<file path="src/rtl/pea_pkg.sv">
// Shared constants and types for the PEA actor.
// Modes, opcodes, width helper and the token requirement bundle.
package pea_pkg;

  typedef enum logic [1:0] {
    SETUP_INSTR = 2'b00,
    INSTR       = 2'b01,
    OUTPUT      = 2'b10,
    MODE_RSV    = 2'b11
  } mode_e;

  localparam logic [7:0] STP = 8'h01;
  localparam logic [7:0] EVP = 8'h02;
  localparam logic [7:0] EVB = 8'h03;
  localparam logic [7:0] RST = 8'h04;
  localparam logic [7:0] HLT = 8'h05;

  localparam int REQ_W = 6;

  typedef struct packed {
    logic             mode_ok;
    logic             cmd;
    logic [REQ_W-1:0] data;
    logic [REQ_W-1:0] res;
    logic             stat;
  } tok_req_t;

  function automatic int pea_log2(input int v);
    int r;
    r = 0;
    for (int i = 0; i < 32; i++)
      if ((64'd1 << r) < 64'(v))
        r = r + 1;
    return r;
  endfunction

endpackage

</file>
<file path="src/rtl/pea_token_req.sv">
// Maps mode, opcode and argument to the tokens and slots a firing needs.
// mode_ok low means the actor may not fire regardless of counts.
module pea_token_req
  import pea_pkg::*;
(
  input  logic [1:0] next_instr,
  input  logic [7:0] instr,
  input  logic [4:0] arg2,
  output tok_req_t   req
);

  logic [REQ_W-1:0] arg_z;
  logic [REQ_W-1:0] arg_p1;

  assign arg_z  = {1'b0, arg2};
  assign arg_p1 = arg_z + 6'd1;

  always_comb begin
    req = '0;
    unique case (next_instr)
      SETUP_INSTR: begin
        req.mode_ok = 1'b1;
        req.cmd     = 1'b1;
      end
      INSTR: begin
        req.mode_ok = 1'b1;
        unique case (instr)
          STP: req.data = arg_p1;
          EVP: req.data = 6'd1;
          EVB: begin
            req.data    = arg_z;
            // an empty block is never fireable
            req.mode_ok = (arg2 != 5'd0);
          end
          default: req.data = '0;
        endcase
      end
      OUTPUT: begin
        req.mode_ok = 1'b1;
        req.stat    = 1'b1;
        req.res     = (instr == EVB) ? arg_z : 6'd1;
      end
      default: req = '0;
    endcase
  end

endmodule

</file>
<file path="src/rtl/pea_enable.sv">
// Fireability check for the PEA actor.
// Compares token requirements with FIFO counts; registered output.
module pea_enable
  import pea_pkg::*;
#(
  parameter int BUFFER_SIZE     = 1024,
  parameter int BUFFER_SIZE_OUT = 32,
  parameter int CNT_W           = pea_log2(BUFFER_SIZE),
  parameter int OCNT_W          = pea_log2(BUFFER_SIZE_OUT)
) (
  input  logic              clk,
  input  logic              rst,
  input  logic [CNT_W-1:0]  command_pop,
  input  logic [CNT_W-1:0]  data_pop,
  input  logic [OCNT_W-1:0] free_space_out_result,
  input  logic [OCNT_W-1:0] free_space_out_status,
  input  logic [1:0]        next_instr,
  input  logic [7:0]        instr,
  input  logic [4:0]        arg2,
  output logic              enable
);

  tok_req_t req;
  logic     cmd_ok;
  logic     data_ok;
  logic     res_ok;
  logic     stat_ok;
  logic     en_d;

  pea_token_req u_req (
    .next_instr (next_instr),
    .instr      (instr),
    .arg2       (arg2),
    .req        (req)
  );

  assign cmd_ok  = !req.cmd  || (command_pop != '0);
  assign stat_ok = !req.stat || (free_space_out_status != '0);
  assign data_ok = 32'(data_pop) >= 32'(req.data);
  assign res_ok  = 32'(free_space_out_result) >= 32'(req.res);

  assign en_d = req.mode_ok & cmd_ok & data_ok & res_ok & stat_ok;

  always_ff @(posedge clk) begin
    if (rst)
      enable <= 1'b0;
    else
      enable <= en_d;
  end

endmodule

</file>
<file path="config.mk">
export PLATFORM = ihp-sg13g2
export DESIGN_NAME = pea_enable
export DESIGN_NICKNAME = d
export VERILOG_FILES = /design/src/rtl/pea_pkg.sv /design/src/rtl/pea_token_req.sv /design/src/rtl/pea_enable.sv
export SDC_FILE = /design/constraint.sdc
export NUM_CORES = 1
export LEC_CHECK = 0
export BUFFER_PORTS_ARGS = -buffer_cell sg13g2_buf_2
export CAP_MARGIN = 20
export CELL_PAD_IN_SITES_DETAIL_PLACEMENT = 1
export CELL_PAD_IN_SITES_GLOBAL_PLACEMENT = 1
export CORE_AREA = 22 22 85 88
export CTS_BUF_LIST = sg13g2_buf_16
export CTS_CLUSTER_SIZE = 7
export DETAILED_ROUTE_END_ITERATION = 16
export DIE_AREA = 0 0 107 110
export GPL_TIMING_DRIVEN = 0
export PLACE_DENSITY_LB_ADDON = 0.1
export SKIP_CTS_REPAIR_TIMING = 1
export SLEW_MARGIN = 20
export SYNTH_ARGS = -nofsm -noshare
export SYNTH_HDL_FRONTEND = slang
export SYNTH_SLANG_ARGS = --single-unit
</file>
<file path="constraint.sdc">
create_clock -name clk -period 2.75 [get_ports clk]
set_clock_uncertainty 0.05 [all_clocks]
set_input_delay 0.275 -clock clk [delete_from_list [all_inputs] [get_ports clk]]
set_output_delay 0.275 -clock clk [all_outputs]
set_load 0.02 [all_outputs]
</file>
==> results of run 1 <==
routing by layer:
layer,vias up,share of wire (%),global-route usage [%]
Metal1,381,-,-
Metal2,277,59,10.2
Metal3,0,41,5.41
Metal4,0,0,0
Metal5,-,0,0
placed cells by master (no fill, tap or decap), types with 4 or more instances in the layout:
master	n
buf_2	47
o21ai_1	12
nand3_1	8
inv_1	7
a21oi_1	7
nor4_1	7
nor2_1	5
nand2b_1	5
nor2b_1	4
power groups by stage:
| stage | logic [mW] | clock network (mW) | registers, mW |
|---|---|---|---|
| detailed placement | 0.0464 | 0 | 0.0208 |
| global route | 0.0512 | 0 | 0.0208 |
| global placement | 0.0450 | 0 | 0.0208 |
| CTS | 0.0466 | 0 | 0.0208 |
| floorplan | 0.0152 | 0 | 0.0214 |
through the flow:
stage	utilization, %	hold slack (ps)	instances
floorplan	-	387	77
global placement	29.6	471	124
detailed placement	29.6	471	124
CTS	29.6	471	124
global route	29.6	476	124
finish	29.6	466	124
critical path, delay by kind of cell:
family	cells	cell delay [ps]
simple gates	4	810
compound gates	2	220
buf+inv	1	60
how the worst max path moves through the flow:
| stage | endpoint | slack (ps) | depth (start not counted) |
|---|---|---|---|
| 2_1_floorplan | enable$_SDFF_PP0_ | 1420 | 6 |
| 3_3_place_gp | enable$_SDFF_PP0_ | 1180 | 7 |
| 3_5_place_dp | enable$_SDFF_PP0_ | 1190 | 7 |
| 4_1_cts | enable$_SDFF_PP0_ | 1180 | 7 |
| 5_1_grt | enable$_SDFF_PP0_ | 1060 | 8 |
| 6_report | enable$_SDFF_PP0_ | 1190 | 7 |
area by class of cell:
type | count | area, sq um | area share, %
repair buffers | 47 | 426 | 35.6
multi-input cells | 68 | 677 | 56.5
flip-flops and latches | 1 | 49.0 | 4.09
tie cells | 1 | 7.26 | 0.606
inverters | 7 | 38.1 | 3.18
kinds of logic (layout without fill, tap and decap cells):
group,count (synthesis),in the layout
simple gates,45,45
compound gates,21,21
buf+inv,7,54
xor+xnor,2,2
other cells,1,1
flops,1,1
==> flow_summary_export.csv, run 1 <==
group,metric,value,unit
power_and_ir_drop,pg_seq,0.0208,mW
power_and_ir_drop,leakagePower,168,nW
critical_path,critPathLaunchType,"input port",
timing,tns,0,ps
die,nWellTaps,0,
power_and_ir_drop,switchingPower,0.0206,mW
timing,setup_ws,1190,ps
timing,rsz0062_at_grt,"false",
timing,slew_violations,0,
placed_design,post-dp-hpwl,3.05,mm
power_and_ir_drop,p_seq_share,31.0,%
power_and_ir_drop,irDropWorstVdd,439,uV
job,cap_violations,0,
routing,dr.pass1.iters,4,
logic_synthesis,synthFlopType,"dfrbpq_1",
timing,fin_crit_sh,56.8,%
timing,slew_headroom,90.0,%
routing,wl_metal3,1.33,mm
final_layout,area_growth,55.3,%
logic_synthesis,yosys.area_share.simple,58.4,%
critical_path,crit_slowest_cell,"nand3_1",
placed_design,post-place-ws,1190,ps
critical_path,critPathKind,"in -> reg",
logic_synthesis,synth_top_cell_by_area,"o21ai_1",
logic_synthesis,yosysMostFrequentCell,"o21ai_1",
power_and_ir_drop,p_comb_share,68.8,%
logic_synthesis,synth_area_leaders,"o21ai_1 14%, nor4_1 9.9%, nand3_1 9.4%, a21oi_1 8.2%, dfrbpq_1 6.4%",
timing,fin_crit,1560,ps
critical_path,arrival,1370,ps
routing,ant_nets,0,
min_path,worstHoldEndpoint,"enable",
critical_path,startpoint,"instr[6]",
logic_synthesis,syn_inst,77,
routing,post-route-drc-count,0,
timing,worst_pin_slew,250,ps
routing,drt_iter0_drc,18,
die,die_w,107,um
logic_synthesis,syn-cell-area,771,sq um
logic_synthesis,synth.cells.most_frequent,"12 x o21ai_1, 8 x nand3_1, 7 x a21oi_1, 7 x inv_1, 7 x nor4_1",
critical_path,crit_fanout,6,
critical_path,critPathMaxStageDelay,260,ps
timing,fmax,640,MHz
power_and_ir_drop,comb_cell_power,0.0461,mW
die,initial_core_util,19.1,%
final_layout,fill_cells,340,
logic_synthesis,yosys.cell_types.count,25,
critical_path,worstPathRequired,2560,ps
grt,grt_overflow,0,
logic_synthesis,synth_comb_area_leader,"simple AND/OR/NAND/NOR gates",
die,io_pins,48,
logic_synthesis,yosys_warnings,1,
placed_design,io_buffers,47,
min_path,holdPathStages,1,
power_and_ir_drop,p_sw_share,30.7,%
logic_synthesis,synthMuxAreaShare,0,%
grt,grt_pass1_wl,5.03,mm
die,core_region_area,4040,sq um
logic_synthesis,synth_xor_area_share,3.76,%
timing,hold_violations,0,
grt,grt_pass1_vias,749,
logic_synthesis,synth_top_area_share,14.1,%
critical_path,endpoint_kind,"register",
power_and_ir_drop,maxPowerGroup,"combinational cells",
timing,setup_violations,0,
routing,routed_via_density,5.31,
routing,via_count,658,
logic_synthesis,yosysSeqAreaShare,6.35,%
cts,path_clk_slew,0,ps
logic_synthesis,avgSynthCellArea,10.0,sq um
final_layout,layout.nets,173,
final_layout,final_layout_size_suffix_gt1_share,38.7,%
min_path,hold_path.class,"reg -> out",
logic_synthesis,synth_compound_area_share,25.6,%
routing,wl_metal2,1.94,mm
power_and_ir_drop,power_density,56.0,nW/um^2
grt,track_usage,3.76,%
final_layout,top_regs,"enable (1)",
critical_path,crit_chain,"buf_2, or4_1, nor3_2, nand3_1, o21ai_1, and4_1, a221oi_1",
routing,routed_wl,3.26,mm
grt,antenna_found_initial,0,
min_path,worstHoldStart,"enable$_SDFF_PP0_",
final_layout,largest_reg_flops,1,
final_layout,finish.instance_area,1200,sq um
logic_synthesis,synth_fp_nets,124,
routing,post_drt_wl_per_cell,26.3,um
grt,grt_max_degree,7,
die,dieArea,11800,sq um
die,die_h,110,um
placed_design,gp_congestion,0.517,
timing,drv_fanout,0,
placed_design,dpl_cell_area,1200,sq um
routing,dr_wl_metal4,0,um
final_layout,diodes,0,
status,status,"complete, no violations",
die,num_rows,17,
power_and_ir_drop,power,0.0671,mW
final_layout,largest-register,"enable",
logic_synthesis,ys_ff_latch,1,
power_and_ir_drop,p_int,0.0463,mW
Note: power is estimated with default switching activity, not from simulation.
==> run 2: changes to the inputs <==
ABC_AREA = 1   (was default)
CORE_AREA = default   (was 22 22 85 88)
CORE_MARGIN = 22   (was default)
CORE_UTILIZATION = 24   (was default)
DIE_AREA = default   (was 0 0 107 110)
clock period = 1.3 ns   (was 2.75 ns; I/O delays follow)
==> run 2 against run 1 <==
Compared with the run above:
- setup slack worse by 1100 ps
- critical endpoint unchanged
- combinational power rose by 120%
- power is 110% higher
- critical path depth increased by 4
- synthesized cell count up 30%
- global-route usage increased by 0.36 points
- critical path type unchanged
- sequential power increased by 110%
- largest cell class unchanged
- area after synthesis increased by 23%
==> flow_summary_export.csv, run 2 <==
group,metric,value,unit
final_layout,top_regs,"enable (1)",
final_layout,finish.instance_area,1390,sq um
routing,post-route-drc-count,0,
routing,via_count,749,
timing,worst_pin_slew,180,ps
grt,track_usage,4.12,%
routing,dr.pass1.iters,2,
placed_design,io_buffers,47,
logic_synthesis,synth_compound_area_share,15.9,%
routing,wl_metal3,1.44,mm
routing,routed_wl,3.37,mm
routing,routed_via_density,5.03,
final_layout,fill_cells,314,
power_and_ir_drop,p_seq_share,30.8,%
power_and_ir_drop,p_comb_share,69.2,%
power_and_ir_drop,p_int,0.0974,mW
logic_synthesis,synth_fp_nets,147,
logic_synthesis,synthFlopType,"dfrbpq_1",
critical_path,endpoint_kind,"register",
status,status,"complete, no violations",
logic_synthesis,synth_xor_area_share,3.06,%
grt,grt_overflow,0,
die,num_rows,16,
die,dieArea,11400,sq um
logic_synthesis,yosys_warnings,1,
final_layout,final_cell_mix,"47 x buf_2, 17 x nand2_1, 14 x nand3_1",
final_layout,ff_latch_area,49.0,sq um
logic_synthesis,synth_top_cell_by_area,"nand2_1",
logic_synthesis,yosysMostFrequentCell,"nand2_1",
critical_path,critPathKind,"in -> reg",
timing,setup_violations,0,
logic_synthesis,synthMuxAreaShare,0,%
placed_design,dpl_cell_area,1380,sq um
final_layout,largest_reg_flops,1,
routing,wl_metal2,1.93,mm
final_layout,largest-register,"enable",
final_layout,layout.nets,198,
timing,fin_crit_sh,93.0,%
power_and_ir_drop,irDropWorstVdd,395,uV
power_and_ir_drop,switchingPower,0.0459,mW
grt,grt_pass1_vias,858,
timing,slew_headroom,92.8,%
die,nWellTaps,0,
power_and_ir_drop,leakagePower,140,nW
final_layout,diodes,0,
timing,tns,0,ps
logic_synthesis,avgSynthCellArea,9.49,sq um
min_path,hold_path.class,"in -> reg",
final_layout,fin_util,36.9,%
logic_synthesis,ys_ff_latch,1,
final_layout,final_common_cell,"buf_2",
grt,antenna_found_initial,0,
grt,grt_pass1_wl,5.24,mm
cts,path_clk_slew,0,ps
logic_synthesis,synth_area_leaders,"nand2_1 14%, nand3_1 13%, nor2_2 9.2%, inv_1 6.3%, nand2_2 5.7%",
critical_path,critPathLaunchType,"input port",
logic_synthesis,synth_comb_area_leader,"simple AND/OR/NAND/NOR gates",
final_layout,area_growth,46.8,%
logic_synthesis,yosysSeqAreaShare,5.16,%
die,die_h,107,um
critical_path,worstPathRequired,1130,ps
grt,grt_max_degree,9,
logic_synthesis,yosys.cell_types.count,27,
critical_path,crit_fanout,3,
job,cap_violations,0,
final_layout,final_layout_size_suffix_gt1_share,44.3,%
logic_synthesis,syn-cell-area,949,sq um
timing,hold_violations,0,
power_and_ir_drop,comb_cell_power,0.0992,mW
die,io_pins,48,
power_and_ir_drop,power_density,103,nW/um^2
routing,post_drt_wl_per_cell,22.6,um
timing,fin_crit,1210,ps
logic_synthesis,yosys.area_share.simple,67.3,%
die,die_w,107,um
timing,rsz0062_at_grt,"true",
routing,ant_nets,0,
timing,drv_fanout,0,
critical_path,arrival,1040,ps
power_and_ir_drop,p_sw_share,32.0,%
logic_synthesis,syn_inst,100,
die,core_region_area,3770,sq um
power_and_ir_drop,maxPowerGroup,"combinational cells",
die,initial_core_util,25.1,%
timing,fmax,827,MHz
placed_design,post-dp-hpwl,3.09,mm
routing,drt_iter0_drc,21,
placed_design,gp_congestion,0.553,
power_and_ir_drop,pg_seq,0.0441,mW
timing,slew_violations,0,
logic_synthesis,synth_top_area_share,13.8,%
routing,dr_wl_metal4,0,um
logic_synthesis,synth.cells.most_frequent,"18 x nand2_1, 14 x nand3_1, 11 x inv_1, 8 x nor2_2",
final_layout,multi_input_area,822,sq um
-- run 2: changes by cell type in the layout (fill, tap and decap cells not counted), moves of 4 or more --
cell     previous run  this run
nand2_1             2        17
o21ai_1            12         3
nor2_2              0         8
nand2_2             0         6
nand3_1             8        14
inv_1               7        11
-- run 2: layout make-up --
cell class	count	area share [%]
timing repair buffer	49	31.6
sequential	1	3.52
multi-input combinational	85	59.0
tie	1	0.521
inverter	13	5.34
-- run 2: worst paths after layout --
kind	startpoint	to	depth (start not counted)
max	instr[2]	enable$_SDFF_PP0_	11
min	rst	enable$_SDFF_PP0_	4
-- run 2: cell families (layout without fill, tap and decap cells) --
| group | after synthesis | in the layout |
|---|---|---|
| other | 1 | 1 |
| AO/OA/AOI/OAI | 14 | 14 |
| AND/OR/NAND/NOR | 69 | 69 |
| XOR/XNOR | 2 | 2 |
| flip-flops | 1 | 1 |
| buffers and inverters | 13 | 62 |
-- run 2: metrics by stage --
step | hold slack [ps] | power (mW) | instances | worst slack, ps
finish | 285 | 0.143 | 149 | 90.9
global route | 311 | 0.154 | 149 | -46.0
CTS | 294 | 0.144 | 147 | 66.2
detailed placement | 292 | 0.144 | 147 | 68.0
global placement | 289 | 0.140 | 147 | 109
floorplan | 206 | 0.0807 | 100 | 305
-- run 2: power by group through the flow --
stage | Sequential (mW) | Clock [mW] | Combinational (mW)
5_1_grt | 0.0443 | 0 | 0.110
3_5_place_dp | 0.0441 | 0 | 0.0996
4_1_cts | 0.0441 | 0 | 0.0997
2_1_floorplan | 0.0454 | 0 | 0.0353
3_3_place_gp | 0.0441 | 0 | 0.0961
-- run 2: critical path, stage by stage --
cell	delay (ps)
buf_2	60
nor2_2	90
nand2_2	90
nor3_1	170
a21o_1	150
o21ai_1	80
nand2_1	50
nand2_1	50
nand2_1	40
nand2_1	70
a21oi_2	60
-- run 2: per-layer routing --
layer	vias to the layer above	share of wire (%)	global-route usage [%]
Metal1	437	-	-
Metal2	312	57	10.8
Metal3	0	43	6.30
Metal4	0	0	0
Metal5	-	0	0
==> run 3: changes to the inputs <==
CELL_PAD_IN_SITES_DETAIL_PLACEMENT = default   (was 1)
CELL_PAD_IN_SITES_GLOBAL_PLACEMENT = default   (was 1)
CORE_AREA = 22 22 85 88   (was default)
CORE_MARGIN = default   (was 22)
CORE_UTILIZATION = default   (was 24)
DIE_AREA = 0 0 107 110   (was default)
PLACE_DENSITY_LB_ADDON = default   (was 0.1)
==> run 3 against run 2 <==
Compared with the run above:
- core utilization down 2.3 points
- first-iteration DRC count rose to 3.3 times the previous value
- largest power group unchanged
- critical path type unchanged
- sequential power about the same
- combinational power down 2%
- critical path depth up 1
- die area up 3.0%
- setup slack worse by 2.7 ps
- via count up 2.4%
- sequential share of layout area about the same
- fmax down 0.22%
- global-route usage down 0.51 points
- power down 1.1%
==> flow_summary_export.csv, run 3 (same netlist as run 2, synthesis figures left out) <==
group,metric,value,unit
routing,dr.pass1.iters,4,
job,cap_violations,0,
timing,hold_violations,0,
routing,post-route-drc-count,0,
placed_design,gp_congestion,0.555,
grt,grt_pass1_vias,705,
final_layout,final_layout_size_suffix_gt1_share,43.3,%
final_layout,multi_input_area,818,sq um
die,core_region_area,4040,sq um
critical_path,crit_chain,"buf_2, nor2_2, nand2_2, nor2b_2, nand3_1, buf_1, a221oi_1, nand2_1, nand2_1, nand2_1, nand2_1, a21oi_2",
die,dieArea,11800,sq um
timing,worst_pin_slew,172,ps
grt,grt_pass1_wl,4.68,mm
die,initial_core_util,23.5,%
power_and_ir_drop,comb_cell_power,0.0977,mW
timing,fin_crit,1210,ps
final_layout,fill_cells,288,
placed_design,dpl_cell_area,1380,sq um
critical_path,endpoint_kind,"register",
final_layout,largest-register,"enable",
die,io_pins,48,
final_layout,largest_reg_flops,1,
final_layout,final_common_cell,"buf_2",
grt,grt_overflow,0,
timing,fin_crit_sh,93.2,%
routing,post_drt_wl_per_cell,21.4,um
critical_path,arrival,1040,ps
cts,path_clk_slew,0,ps
critical_path,critPathMaxStageDelay,150,ps
routing,via_count,767,
status,status,"complete, no violations",
power_and_ir_drop,p_comb_share,68.8,%
timing,setup_violations,0,
routing,routed_wl,3.21,mm
grt,antenna_found_initial,0,
power_and_ir_drop,irDropWorstVdd,439,uV
critical_path,crit_slowest_cell,"a221oi_1",
final_layout,top_regs,"enable (1)",
die,nWellTaps,0,
critical_path,critPathKind,"in -> reg",
timing,drv_fanout,0,
power_and_ir_drop,switchingPower,0.0446,mW
power_and_ir_drop,power_density,102,nW/um^2
timing,fmax,825,MHz
final_layout,finish.instance_area,1400,sq um
critical_path,timing.critical_path.mode_cell,"nand2_1",
timing,slew_headroom,93.1,%
final_layout,final_cell_mix,"47 x buf_2, 18 x nand2_1, 14 x nand3_1",
power_and_ir_drop,p_seq_share,31.1,%
min_path,hold_path.class,"in -> reg",
power_and_ir_drop,pg_seq,0.0441,mW
die,die_w,107,um
grt,track_usage,3.61,%
placed_design,io_buffers,47,
routing,ant_nets,0,
timing,slew_violations,0,
power_and_ir_drop,p_sw_share,31.4,%
critical_path,worstPathRequired,1130,ps
final_layout,ff_latch_area,49.0,sq um
critical_path,crit_fanout,3,
final_layout,diodes,0,
placed_design,post-dp-hpwl,2.92,mm
power_and_ir_drop,p_int,0.0972,mW
routing,routed_via_density,5.11,
die,die_h,110,um
power_and_ir_drop,maxPowerGroup,"combinational cells",
die,num_rows,17,
final_layout,layout.nets,199,
critical_path,critPathLaunchType,"input port",
final_layout,area_growth,47.2,%
timing,worst_hold_slack,277,ps
power_and_ir_drop,leakagePower,170,nW
routing,drt_iter0_drc,70,
grt,grt_max_degree,9,
[run 3: cell types whose count changed in the layout (fill, tap and decap cells not counted)]
| cell | previous run | this run |
|---|---|---|
| buf_1 | 2 | 3 |
| nand2_1 | 17 | 18 |
| nand2_2 | 6 | 5 |
[run 3: cell type report]
class                           instances  area share (%)
Inverter                               13            5.32
Sequential cell                         1            3.51
Tie cell                                1           0.519
Multi-Input combinational cell         85            58.6
Timing Repair Buffer                   50            32.1
[run 3: through the flow]
step	total power, mW	setup slack, ps	setup TNS [ps]	cells	util [%]
detailed placement	0.142	134	0	147	34.0
floorplan	0.0807	305	0	100	-
finish	0.142	88.2	0	150	34.6
global route	0.151	-16.6	-16.6	150	34.6
CTS	0.142	132	0	147	34.0
global placement	0.139	151	0	147	34.0
[run 3: power groups by stage]
| stage | Clock (mW) | Combinational, mW | Sequential, mW |
|---|---|---|---|
| after CTS | 0 | 0.0977 | 0.0442 |
| after global routing | 0 | 0.107 | 0.0442 |
| after global placement | 0 | 0.0944 | 0.0441 |
| after floorplan | 0 | 0.0353 | 0.0454 |
| after detailed placement | 0 | 0.0975 | 0.0442 |
[run 3: path summary, 6_finish.rpt]
check,startpoint,to,cells after the start
worst max-delay path,instr[2],enable$_SDFF_PP0_,12
worst min-delay path,rst,enable$_SDFF_PP0_,4
[run 3: critical path, delay by kind of cell]
family / cells / cell delay (ps)
AND/OR/NAND/NOR: 8 / 570
AO/OA/AOI/OAI: 2 / 180
buffers and inverters: 2 / 160
[run 3: metal layers]
layer | GRT usage [%] | wire, um | vias up
Metal1 | - | - | 441
Metal2 | 10.2 | 1820 | 307
Metal3 | 4.84 | 1260 | 19
Metal4 | 0 | 125 | 0
Metal5 | 0 | 0 | -
